$ cat config.mk
export PLATFORM = ihp-sg13g2
export DESIGN_NAME = servo_pwm_decoder
export DESIGN_NICKNAME = d
export VERILOG_FILES = /design/src/rtl/servo_pwm_decoder.sv
export SDC_FILE = /design/constraint.sdc
export NUM_CORES = 1
export LEC_CHECK = 0
export BUFFER_PORTS_ARGS = -buffer_cell sg13g2_buf_1
export CORE_MARGIN = 22
export CORE_UTILIZATION = 60
export DETAILED_ROUTE_END_ITERATION = 12
export PLACE_DENSITY = 0.8
export SETUP_SLACK_MARGIN = 0.3
export SLEW_MARGIN = 30
export SYNTH_ARGS = -nofsm -noshare
export SYNTH_HDL_FRONTEND = slang
export SYNTH_SLANG_ARGS = --single-unit
$ cat constraint.sdc
create_clock -name CLOCK_50 -period 1.88 [get_ports CLOCK_50]
set_clock_uncertainty 0.2 [all_clocks]
set_input_delay 0.282 -clock CLOCK_50 [delete_from_list [all_inputs] [get_ports CLOCK_50]]
set_output_delay 0.282 -clock CLOCK_50 [all_outputs]
set_load 0.05 [all_outputs]
$ cat src/rtl/servo_pwm_decoder.sv
// Servo PWM receiver: measures the high time of a 1-2 ms pulse and
// converts it back to a 0-180 degree angle, with a validity watchdog.
module servo_pwm_decoder #(
  parameter int MIN_PULSE      = 50_000,
  parameter int MAX_PULSE      = 100_000,
  parameter int CYCLES_PER_DEG = 278,
  parameter int TOL            = 2_500,
  parameter int TIMEOUT        = 1_500_000
) (
  input  logic        CLOCK_50,
  input  logic        reset_n,
  input  logic        pwm_in,
  output logic [7:0]  angle,
  output logic        angle_strobe,
  output logic        angle_valid,
  output logic [16:0] pulse_width,
  output logic        err_pulse
);

  localparam logic [16:0] CNT_MAX = 17'h1ffff;
  localparam logic [16:0] LO_LIM  = 17'(MIN_PULSE - TOL);
  localparam logic [16:0] HI_LIM  = 17'(MAX_PULSE + TOL);
  localparam logic [16:0] MIN_W   = 17'(MIN_PULSE);
  localparam logic [16:0] CPD     = 17'(CYCLES_PER_DEG);
  localparam logic [16:0] HALF    = 17'(CYCLES_PER_DEG / 2);
  localparam logic [20:0] TMO     = 21'(TIMEOUT);
  localparam logic [7:0]  MAX_DEG = 8'd180;

  typedef enum logic [1:0] {IDLE, HIGH, CONV} state_t;

  state_t      state_q, state_d;
  logic        s1_q, s2_q, s3_q;
  logic [1:0]  fill_q, fill_d;
  logic        armed_q, armed_d;
  logic [16:0] cnt_q, cnt_d;
  logic [16:0] rem_q, rem_d;
  logic [7:0]  acc_q, acc_d;
  logic [7:0]  angle_q, angle_d;
  logic        strobe_q, strobe_d;
  logic        valid_q, valid_d;
  logic [16:0] width_q, width_d;
  logic        err_q, err_d;
  logic [20:0] wd_q, wd_d;

  logic rise, fall, bad_w, step;

  // A level seen high right after reset is not a rise: arm only once
  // the synchronizer holds real samples and the input is seen low.
  assign rise  = s2_q & ~s3_q & armed_q;
  assign fall  = ~s2_q & s3_q;
  assign bad_w = (cnt_q < LO_LIM) | (cnt_q > HI_LIM);
  assign step  = (rem_q >= CPD) & (acc_q < MAX_DEG);

  always_ff @(posedge CLOCK_50 or negedge reset_n) begin
    if (!reset_n) begin
      state_q  <= IDLE;
      s1_q     <= 1'b0;
      s2_q     <= 1'b0;
      s3_q     <= 1'b0;
      fill_q   <= '0;
      armed_q  <= 1'b0;
      cnt_q    <= '0;
      rem_q    <= '0;
      acc_q    <= '0;
      angle_q  <= '0;
      strobe_q <= 1'b0;
      valid_q  <= 1'b0;
      width_q  <= '0;
      err_q    <= 1'b0;
      wd_q     <= '0;
    end else begin
      state_q  <= state_d;
      s1_q     <= pwm_in;
      s2_q     <= s1_q;
      s3_q     <= s2_q;
      fill_q   <= fill_d;
      armed_q  <= armed_d;
      cnt_q    <= cnt_d;
      rem_q    <= rem_d;
      acc_q    <= acc_d;
      angle_q  <= angle_d;
      strobe_q <= strobe_d;
      valid_q  <= valid_d;
      width_q  <= width_d;
      err_q    <= err_d;
      wd_q     <= wd_d;
    end
  end

  always_comb begin
    state_d = state_q;
    unique case (state_q)
      IDLE: if (rise) state_d = HIGH;
      HIGH: if (fall) state_d = bad_w ? IDLE : CONV;
      CONV: if (!step) state_d = IDLE;
      default: state_d = IDLE;
    endcase
  end

  always_comb begin
    fill_d   = (fill_q == 2'd3) ? fill_q : fill_q + 2'd1;
    armed_d  = armed_q | ((fill_q == 2'd3) & ~s2_q);
    cnt_d    = cnt_q;
    rem_d    = rem_q;
    acc_d    = acc_q;
    angle_d  = angle_q;
    width_d  = width_q;
    strobe_d = 1'b0;
    err_d    = 1'b0;
    unique case (state_q)
      IDLE: if (rise) cnt_d = 17'd1;
      HIGH: begin
        if (s2_q) begin
          if (cnt_q != CNT_MAX) cnt_d = cnt_q + 17'd1;
        end else if (fall) begin
          width_d = cnt_q;
          if (bad_w) begin
            err_d = 1'b1;
          end else begin
            rem_d = (cnt_q < MIN_W) ? '0 : cnt_q - MIN_W + HALF;
            acc_d = '0;
          end
        end
      end
      CONV: begin
        if (step) begin
          rem_d = rem_q - CPD;
          acc_d = acc_q + 8'd1;
        end else begin
          angle_d  = acc_q;
          strobe_d = 1'b1;
        end
      end
      default: ;
    endcase
    wd_d = strobe_d ? '0 : (wd_q < TMO) ? wd_q + 21'd1 : wd_q;
    valid_d = strobe_d | (valid_q & (wd_d < TMO));
  end

  assign angle        = angle_q;
  assign angle_strobe = strobe_q;
  assign angle_valid  = valid_q;
  assign pulse_width  = width_q;
  assign err_pulse    = err_q;

endmodule

## Word level (Yosys, flattened, before mapping)

Cells that the tools add are included.

| storage, ports and cells | value |
|---|---|
| flip-flop bits (word level) | 99 |
| input port bits | 3 |
| output and inout bits | 28 |
| logic and storage cells | 89 |

| operators by class | value |
|---|---|
| add/sub/neg operators | 7 |
| magnitude comparators | 7 |
| equal/unequal tests | 12 |
| mux-type cells | 28 |
| bitwise gates (word level) | 12 |
| reductions and logical operators | 8 |

Operators with widths:

| kind | number |
|---|---|
| 17-bit two-way mux | 8 |
| 17-bit case mux with 2 select lines | 2 |
| 21-bit < comparator (second input constant) | 2 |
| 21-bit two-way mux | 2 |
| 17-bit by 16-bit < comparator with 1-bit output (second input constant) | 2 |
| 8-bit two-way mux | 4 |
| 21-bit by 1-bit adder with 21-bit output (second input constant) | 1 |
| 17-bit by 1-bit adder with 17-bit output (second input constant) | 1 |
| 17-bit by 8-bit adder with 17-bit output (second input constant) | 1 |
| 17-bit by 9-bit greater-or-equal comparator with 1-bit output (second input constant) | 1 |
| 17-bit > comparator (second input constant) | 1 |
| 17-bit != test (second input constant) | 1 |
| 17-bit by 16-bit subtractor with 17-bit output (second input constant) | 1 |
| 17-bit by 9-bit subtractor with 17-bit output (second input constant) | 1 |
| 2-bit != test (second input constant) | 8 |
| 8-bit case mux with 2 select lines | 1 |
| 8-bit by 1-bit adder with 8-bit output (second input constant) | 1 |
| 8-bit < comparator (second input constant) | 1 |
| 2-bit two-way mux | 4 |
| 1-bit bitwise AND | 6 |
| 1-bit two-way mux | 6 |
| 2-bit case mux with 3 select lines | 1 |
| 3-bit AND reduction | 2 |
| 5-bit AND reduction | 1 |
| other kinds (9) | 15 |

## Depth between registers and ports, before layout

Gate-level depths: netlist of the first run.

| logic depth | value |
|---|---|
| word-level depth | 8 |
| gate-level depth with buffers | 11 |
| depth with buffers taken out | 8 |

## Worst setup path before layout of the first run

Ideal clock, no wire load.

| path | value |
|---|---|
| path kind | register to register |
| start | register cnt_q[2] |
| end | register cnt_q[11] |
| setup time | 0.126 ns |
| arrival time | 1.316 ns |
| data required time | 1.554 ns |
| slack | 0.238 ns |
| cell stages (with the launch flop) | 11 |
| buffers on the path | 3 |
| period minus slack after synthesis | 1.642 ns |
| path through | dfrbpq_1 -> buf_8 -> nand4_1 -> nor4_2 -> nand3_1 -> o21ai_1 -> buf_8 -> nor2_2 -> buf_8 -> nand2_1 -> o21ai_1 |

| on the way | value |
|---|---|
| longest elaborated chain between the ends | 4 |
| elaborated cells on any way between the ends | 7 |
| those cells by class | 1 x add/sub; 2 x eq/ne; 3 x mux; 1 x reduce/logical |

RTL lines:

| what | line | text |
|---|---|---|
| start: declaration | 35 | `logic [16:0] cnt_q, cnt_d;` |
| start signal: assignment | 78 | `cnt_q <= cnt_d;` |
| 17-bit by 1-bit adder with 17-bit output | 114 | `if (cnt_q != CNT_MAX) cnt_d = cnt_q + 17'd1;` |
| 17-bit two-way mux | 114 |  |
| 17-bit two-way mux | 113 | `if (s2_q) begin` |
| 17-bit case mux with 2 select lines | 110 | `unique case (state_q)` |

Parallel ways exist; a longest one is shown, timed or not. The select of a mux whose other input is x is not followed.
A chain may end at the register's enable or synchronous reset.

## Worst setup path in the final report of the first run

| path | value |
|---|---|
| start | register state_q[1] |
| end | register cnt_q[16] |

| on the way | value |
|---|---|
| longest elaborated chain between the ends | 3 |
| elaborated cells on any way between the ends | 8 |
| those cells by class | 4 x eq/ne; 1 x mux; 3 x reduce/logical |

RTL lines:

| what | line | text |
|---|---|---|
| start: declaration | 31 | `state_t state_q, state_d;` |
| start signal: assignment | 72 | `state_q <= state_d;` |
| 2-bit by 1-bit equality test with 1-bit output or 2-bit logical NOT (tied branches) | 110 |  |
| 2-bit != test (no source line) or 2-bit nonzero test (tied branches) | -- |  |
| 4-bit AND reduction (no source line) | -- |  |

Parallel ways exist; a longest one is shown, timed or not.

==> results of run 1 <==
synthesized netlist by cell type (all sizes together):
| master | count | area, um2 |
|---|---|---|
| xnor2 | 15 | 218 |
| a221oi | 8 | 116 |
| nand2b | 16 | 145 |
| nor3 | 16 | 160 |
| nand3b | 3 | 38.1 |
| nand2 | 39 | 283 |
| nor2 | 65 | 479 |
| nand4 | 8 | 87.1 |
| o21ai | 68 | 617 |
| mux2 | 21 | 381 |
| dfrbpq | 98 | 4800 |
| or2 | 3 | 27.2 |
| nor2b | 17 | 154 |
| a21o | 2 | 25.4 |
| nand3 | 29 | 263 |
| or4 | 1 | 14.5 |
| a22oi | 7 | 75.9 |
| nor4 | 8 | 98.0 |
| or3 | 2 | 25.4 |
| and4 | 2 | 29.0 |
| a21oi | 37 | 341 |
| and3 | 10 | 127 |
| buf | 48 | 504 |
| inv | 18 | 99.8 |
| xor2 | 19 | 276 |
| and2 | 9 | 81.6 |
metal layers:
metal / track usage, % / vias to the layer above / wire length [um]
Metal1: - / 2259 / -
Metal2: 20.6 / 2017 / 9340
Metal5: 0 / - / 0
Metal3: 10.7 / 167 / 6670
Metal4: 0 / 0 / 980
layout by cell type (no fill, tap or decap), types with 12 or more instances in the layout:
cell,count
buf_1,107
dfrbpq_1,69
o21ai_1,68
nor2_1,59
nand2_1,31
inv_1,29
nand3_1,29
dfrbpq_2,29
buf_8,29
a21oi_1,25
mux2_1,21
xor2_1,19
nand2b_1,15
xnor2_1,15
a21oi_2,12
logic make-up (layout without fill, tap and decap cells):
kind of cell / Yosys count / count (layout)
buffers and inverters: 66 / 187
and+or+nand+nor: 228 / 228
DFF: 98 / 98
xor gates and xnor gates: 34 / 34
AOI/OAI and AO/OA: 122 / 122
muxes: 21 / 21
critical path: stages (launching register included):
cell,delay (ns)
dfrbpq_1,0.23
or4_1,0.28
buf_1,0.09
buf_1,0.07
buf_1,0.08
buf_1,0.07
buf_1,0.08
buf_1,0.08
buf_1,0.07
buf_1,0.07
buf_1,0.07
buf_1,0.07
and2_1,0.06
how the worst max path moves through the flow:
stage          startpoint          end  depth (start not counted)
2_1_floorplan    cnt_q[3]     cnt_q[6]                         10
3_3_place_gp     wd_q[16]  angle_valid                          7
3_5_place_dp     rem_q[1]     acc_q[6]                          8
4_1_cts          cnt_q[0]     rem_q[9]                          9
5_1_grt          cnt_q[2]     rem_q[1]                          9
6_report       state_q[1]    cnt_q[16]                         12
stage by stage:
step	util, %	instance area [um2]
2_1_floorplan	-	9470
3_3_place_gp	61.7	9640
3_5_place_dp	61.7	9640
4_1_cts	66.0	10300
5_1_grt	70.2	11000
6_report	70.2	11000
where the power goes:
group	switching, mW	internal [mW]
Clock	0.535	0.664
Combinational	0.244	0.144
Sequential	0.0315	2.89
state kept, by name, summed over array words and instances, names as in the netlist, 2 cells and up:
signal       cells
fill_q           2
state_q          2
cnt_q           17
acc_q            8
angle            8
wd_q            21
pulse_width     17
rem_q           16
area by class of cell:
type	instances	area, um2	area share (%)
Inverter	18	107	0.976
Multi-Input combinational cell	405	4250	38.7
Timing Repair Buffer	138	1290	11.7
Sequential cell	98	4850	44.3
Clock inverter	14	76.2	0.695
Clock buffer	17	392	3.57
timing repair:
| action | in CTS | in global routing |
|---|---|---|
| pin swaps | 7 | 34 |
| resized for setup | 19 | 86 |
| hold buffers | 2 | 0 |
| endpoints found under the setup margin | 62 | 75 |
| setup buffers | 10 | 38 |
| endpoints found under the hold margin | 2 | 0 |
==> flow_metrics.tcl, run 1 <==
set metrics [dict create \
    slew_headroom_pct 87.1 \
    total_power_mw 4.51 \
    hold_path_depth 0 \
    grt_pass1_wl_mm 25.6 \
    viasPerCell 6.44 \
    track_usage_pct 7.53 \
    layout-drive-gt1-share_pct 17.7 \
    synth_cells 569 \
    synth_warnings 1 \
    status "finished, violations left" \
    gp_congestion 0.480 \
    syn_to_final_growth_pct 15.8 \
    num_io_pins 31 \
    r2r_cells 12 \
    core_area_mm2 0.0156 \
    holdPathEnd "s3_q" \
    io_buffers 30 \
    clkLatencyLatePin_ns 0.33 \
    dp_hpwl_mm 11.7 \
    synth-simple-area-share_pct 21.3 \
    avgRoutedWirePerCell_um 24.6 \
    cts_buffer_depth 2 \
    die-area_mm2 0.0288 \
    drc 0 \
    slew_viol_final 0 \
    cts.sink_count 98 \
    synthMuxAreaShare_pct 4.02 \
    worstPathArrival_ns 1.66 \
    place_inst 609 \
    tapCellCount 0 \
    die_w_um 170 \
    timing.fmax_ghz 0.609 \
    start_kind "flop" \
    synth_comb_area_leader "simple AND/OR/NAND/NOR gates" \
    setup_viol 0 \
    grt_max_degree 17 \
    leakage_nw 371 \
    ir_drop_mv 7.53 \
    r2r_setup_slack_ns 0.24 \
    synthDistinctLibCells 34 \
    antenna_found_initial 0 \
    cts_buffers 17 \
    ant_nets 0 \
    r2r-end "cnt_q[16]" \
    timing.final.crit_share_pct 87.4 \
    first_iter_violations 306 \
    fanout_violations 1 \
    synth_compound_area_share_pct 12.4 \
    grt-ovfl-total 0 \
    holdWs_ns 0.0524 \
    hold_viol_final 0 \
    fin_ws_ns 0.237 \
    syn-num-nets 572 \
    worst_slew_pin_slew_ns 0.324 \
    fin_crit_ns 1.64 \
    cts_tree "built" \
    synth_seq_area_share_pct 50.7 \
    synth_seq_cells 98 \
    ctsHtreeMaxLevel 4 \
    rsz0062_at_grt "yes" \
    tns_ns 0 \
    cp_max_fo 5 \
    die_h_um 170 \
    drt_pass1_iterations 4 \
    layout.cells.non_filler 690 \
    path_clk_slew_ns 0.04 \
    violations "fanout limit" \
    hold_path.class "flop to flop" \
    hold_start "s2_q" \
    drt-total-wl_mm 17.0 \
    end_kind "flop" \
    initial_core_util_pct 60.6 \
    num_rows 33 \
    place_ws_ns 0.149 \
    synth_xor_area_share_pct 5.21 \
    n_antenna_cell 0 \
    vias 4443 \
    crit_type "flop to flop" \
    avgSynthCellArea_um2 16.6 \
    r2r-start "state_q[1]" \
    cp.required_ns 1.90 \
    syn_area_mm2 0.00947 \
    fin_nets 681 \
    fillCellCount 671 \
    grt_pass1_vias 4145 \
    p_per_area_mw_per_mm2 411 \
    root_buffer "buf_4" \
    cap_violations 0 \
]
Power figures use the tool's default switching activity.
==> run 2, diff against run 1 <==
--- a/config.mk
+++ b/config.mk
@@ -5,11 +5,11 @@
 export SDC_FILE = /design/constraint.sdc
 export NUM_CORES = 1
 export LEC_CHECK = 0
-export BUFFER_PORTS_ARGS = -buffer_cell sg13g2_buf_1
 export CORE_MARGIN = 22
 export CORE_UTILIZATION = 60
 export DETAILED_ROUTE_END_ITERATION = 12
-export PLACE_DENSITY = 0.8
+export DONT_BUFFER_PORTS = 1
+export PLACE_DENSITY = 0.78
 export SETUP_SLACK_MARGIN = 0.3
 export SLEW_MARGIN = 30
 export SYNTH_ARGS = -nofsm -noshare
==> flow_metrics.tcl, run 2 (synthesis results as in run 1) <==
set metrics [dict create \
    status "finished, violations left" \
    violations "fanout limit" \
    slew_viol_final 0 \
    cts_tree "built" \
    track_usage_pct 7.57 \
    avgRoutedWirePerCell_um 25.7 \
    n_antenna_cell 0 \
    hold_viol_final 0 \
    layout.cells.non_filler 678 \
    wl_metal2_mm 9.24 \
    fanout_violations 3 \
    crit_type "flop to flop" \
    r2r-end "cnt_q[15]" \
    vias 4525 \
    cap_violations 0 \
    register_area_mm2 0.00485 \
    initial_core_util_pct 60.6 \
    cp.required_ns 1.89 \
    num_rows 33 \
    timing.final.crit_share_pct 87.4 \
    r2r-start "cnt_q[0]" \
    multi_input_area_mm2 0.00423 \
    die_w_um 170 \
    holdPathEnd "s2_q" \
    path_clk_slew_ns 0.04 \
    ant_nets 0 \
    cts.sink_count 98 \
    top_register "wd_q" \
    largest_reg_flops 21 \
    setup_viol 0 \
    die-area_mm2 0.0288 \
    syn_to_final_growth_pct 15.1 \
    layout-drive-gt1-share_pct 16.8 \
    leakage_nw 381 \
    metal3WireLength_mm 7.16 \
    drc 0 \
    wl_metal4_mm 1.02 \
    core_area_mm2 0.0156 \
    hold_path_depth 0 \
    num_io_pins 31 \
    fin_nets 669 \
    fillCellCount 655 \
    fin_ws_ns 0.238 \
    drt-total-wl_mm 17.4 \
    drt_pass1_iterations 4 \
    r2r_cells 10 \
    place_inst 565 \
    die_h_um 170 \
    hold_start "s1_q" \
    timing.fmax_ghz 0.609 \
    worst_slew_pin_slew_ns 0.274 \
    first_iter_violations 260 \
    r2r_setup_slack_ns 0.24 \
    ir_drop_mv 20.4 \
    ctsHtreeMaxLevel 4 \
    p_per_area_mw_per_mm2 412 \
    cts_buffer_depth 2 \
    root_buffer "buf_4" \
    grt_max_degree 99 \
    place_ws_ns 0.0728 \
    grt_pass1_wl_mm 25.9 \
    cts_buffers 17 \
    end_kind "flop" \
    viasPerCell 6.67 \
    clkLatencyLatePin_ns 0.34 \
    tns_ns 0 \
    grt-ovfl-total 0 \
    slew_headroom_pct 89.1 \
    rsz0062_at_grt "yes" \
    dp_hpwl_mm 11.1 \
    worstPathArrival_ns 1.65 \
    hold_path.class "flop to flop" \
    antenna_found_initial 0 \
    gp_congestion 0.487 \
    final_cell_mix "93 x buf_1, 73 x dfrbpq_1, 68 x o21ai_1" \
    io_buffers 0 \
    cp_max_fo 6 \
    start_kind "flop" \
    grt_pass1_vias 4175 \
    fin_crit_ns 1.64 \
    final_common_cell "buf_1" \
    tapCellCount 0 \
]
## run 2: changes by cell type in the layout (fill, tap and decap cells not counted), sizes merged
cell  delta
buf     -12
## run 2: worst max-delay path by stage
| stage | from | end | slack [ns] |
|---|---|---|---|
| 2_1_floorplan | cnt_q[3] | cnt_q[6] | 0.29 |
| 3_5_place_dp | rem_q[1] | rem_q[14] | 0.07 |
| 4_1_cts | rem_q[2] | rem_q[14] | 0.29 |
| 3_3_place_gp | rem_q[1] | rem_q[14] | 0.06 |
| 5_1_grt | cnt_q[0] | cnt_q[15] | 0.16 |
| 6_report | cnt_q[0] | cnt_q[15] | 0.24 |
## run 2: report_power, final
part	internal [mW]	total, mW	switching, mW
clock	0.665	1.19	0.526
combinational	0.139	0.322	0.184
sequential	2.89	2.98	0.0907
## run 2: critical path: stages (launching register included)
cell,delay (ns)
dfrbpq_2,0.22
nand4_1,0.13
buf_2,0.13
nor4_2,0.19
nand3_1,0.11
o21ai_1,0.15
buf_4,0.16
buf_1,0.07
buf_1,0.06
o21ai_1,0.05
o21ai_1,0.04
## run 2: what timing repair did
action | 4_1_cts | 5_1_grt
resized for setup | 29 | 57
pin swaps | 14 | 41
hold buffers | 1 | 3
setup buffers | 25 | 53
setup endpoints to repair | 62 | 78
endpoints found under the hold margin | 99 | 47
## run 2: area by class of cell
type	count	share of cell area, %
clock buffers	17	3.60
inverters	18	0.949
repair buffers	126	11.5
clock inverters	14	0.700
multi-input cells	405	38.8
flip-flops and latches	98	44.5
## run 2: stage by stage
step	cell area [um2]	total power, mW	utilization (%)	hold slack (ns)
after floorplan	9470	3.22	-	-0.0164
after global placement	9310	3.22	59.6	-0.0102
after detailed placement	9310	3.23	59.6	-0.0129
after CTS	10100	4.42	64.8	-0.0943
after global routing	10900	4.61	69.7	0.00607
final	10900	4.49	69.7	0.000157
## run 2: layer usage
metal   GRT usage [%]  vias up  share of wire [%]
Metal5              0        -                  0
Metal4          0.253        0                5.9
Metal3           11.2      187                 41
Metal2           19.9     2110                 53
Metal1              -     2228                  -
==> run 3, diff against run 2 <==
--- a/config.mk
+++ b/config.mk
@@ -6,10 +6,10 @@
 export NUM_CORES = 1
 export LEC_CHECK = 0
 export CORE_MARGIN = 22
-export CORE_UTILIZATION = 60
+export CORE_UTILIZATION = 30
 export DETAILED_ROUTE_END_ITERATION = 12
 export DONT_BUFFER_PORTS = 1
-export PLACE_DENSITY = 0.78
+export PLACE_DENSITY = 0.44
 export SETUP_SLACK_MARGIN = 0.3
 export SLEW_MARGIN = 30
 export SYNTH_ARGS = -nofsm -noshare
==> flow_metrics.tcl, run 3 (synthesis results as in run 1) <==
set metrics [dict create \
    final_util_pct 37.2 \
    root_buffer "buf_8" \
    syn_to_final_growth_pct 21.0 \
    crit_buf_inv 3 \
    switching_share_pct 17.9 \
    die_w_um 222 \
    dp_hpwl_mm 12.4 \
    drt-total-wl_mm 19.2 \
    hold_viol_final 0 \
    drc 0 \
    setup_viol 0 \
    core_area_mm2 0.0308 \
    track_usage_pct 4.92 \
    path_clk_slew_ns 0.03 \
    end_kind "flop" \
    num_rows 46 \
    fanout_violations 3 \
    ir_drop_mv 8.33 \
    cp_slowest_cell "dfrbpq_2" \
    first_iter_violations 195 \
    ant_nets 0 \
    crit_family "simple AND/OR/NAND/NOR gates" \
    num_io_pins 31 \
    leakage_nw 1280 \
    gp_congestion 0.477 \
    die-area_mm2 0.0491 \
    cap_violations 0 \
    timing.final.crit_share_pct 83.9 \
    clkLatencyLatePin_ns 0.31 \
    critPathMaxStageDelay_ns 0.21 \
    cts_tree "built" \
    vias 4253 \
    layout-drive-gt1-share_pct 18.1 \
    start_kind "flop" \
    largest_reg_flops 21 \
    final_cell_mix "80 x buf_1, 72 x dfrbpq_1, 68 x o21ai_1" \
    total_power_mw 5.30 \
    ctsHtreeMaxLevel 4 \
    crit_type "flop to flop" \
    grt_max_degree 99 \
    pwr-share-comb_pct 6.8 \
    worst_slew_pin_slew_ns 0.794 \
    cts_buffers 17 \
    grt_pass1_vias 4132 \
    slew_viol_final 0 \
    status "finished, violations left" \
    p_seq_share_pct 56.2 \
    slew_headroom_pct 68.3 \
    rsz0062_at_grt "yes" \
    viasPerCell 6.25 \
    cts_buffer_depth 2 \
    grt_pass1_wl_mm 27.5 \
    hold_path.class "flop to flop" \
    p_switching_mw 0.947 \
    die_h_um 222 \
    tns_ns 0 \
    antenna_found_initial 0 \
    p_int_mw 4.35 \
    timing.fmax_ghz 0.634 \
    clkPwrFrac_pct 37.0 \
    violations "fanout limit" \
    final_common_cell "buf_1" \
    initial_core_util_pct 30.7 \
    p_per_area_mw_per_mm2 463 \
    fin_nets 672 \
    avgRoutedWirePerCell_um 28.2 \
    cts.sink_count 98 \
    n_antenna_cell 0 \
    fin_crit_ns 1.58 \
    path_cells "nand4_1, buf_2, nor4_2, nand3_1, o21ai_1, buf_2, nor2_2, buf_8, nand3_1, o21ai_1" \
    cp.required_ns 1.85 \
    grt-ovfl-total 0 \
    io_buffers 0 \
    worstPathArrival_ns 1.55 \
    drt_pass1_iterations 4 \
    top_register "wd_q" \
    tapCellCount 0 \
    cp_max_fo 8 \
]
run 3: changes by cell type in the layout (fill, tap and decap cells not counted), moves of 4 or more:
cell,before,now
buf_16,3,19
buf_8,25,17
dlygate4sd3_1,2,10
buf_2,15,19
buf_4,5,1
buf_1,93,80
run 3: stage by stage:
step / instances / setup WS, ns / hold WS (ns) / area (um2)
6_report: 681 / 0.302 / 0.0363 / 11500
5_1_grt: 681 / 0.191 / 0.0483 / 11500
4_1_cts: 632 / 0.260 / -0.0589 / 10500
3_5_place_dp: 576 / -0.0115 / -0.0155 / 9400
3_3_place_gp: 575 / 0.0905 / -0.0136 / 9400
2_1_floorplan: 569 / 0.291 / -0.0164 / 9470
run 3: worst paths after layout:
| path | from | endpoint | slack, ns | depth (start not counted) |
|---|---|---|---|---|
| min in group asynchronous | reset_n | pulse_width[14] | 0.29 | 1 |
| max | cnt_q[2] | cnt_q[10] | 0.30 | 10 |
| max in group asynchronous | reset_n | wd_q[2] | 0.48 | 1 |
| min reg2reg | s2_q | s3_q | 0.04 | 0 |
| max reg2reg | cnt_q[2] | cnt_q[10] | 0.30 | 10 |
| min | s2_q | s3_q | 0.04 | 0 |
run 3: power by group through the flow:
stage          clock network [mW]  registers (mW)  logic (mW)
2_1_floorplan                   0            2.98       0.234
3_3_place_gp                    0            3.00       0.238
3_5_place_dp                    0            3.00       0.238
4_1_cts                      2.01            2.98       0.249
5_1_grt                      2.08            2.99       0.391
6_report                     1.96            2.98       0.358
run 3: per-layer routing:
metal | wire, um | vias to the layer above | GRT usage [%]
Metal5 | 0 | - | 0
Metal4 | 338 | 0 | 0
Metal3 | 8790 | 75 | 8.19
Metal2 | 10100 | 1942 | 11.9
Metal1 | - | 2236 | -
run 3: layout make-up:
type                       count  area (um2)
clock inverter                14        76.2
inverter                      18         103
multi-input combinational    405        4230
timing repair buffer         129        1440
sequential                    98        4850
clock buffer                  17         749
fill                        1947       19300
run 3: repair_timing:
item                       4_1_cts  5_1_grt
pin swaps                       14       49
cloned                           0        0
hold buffers                     2        9
setup endpoints to repair       63       66
gates resized for setup         20       87
hold endpoints to repair        37        2
setup buffers                   23       40
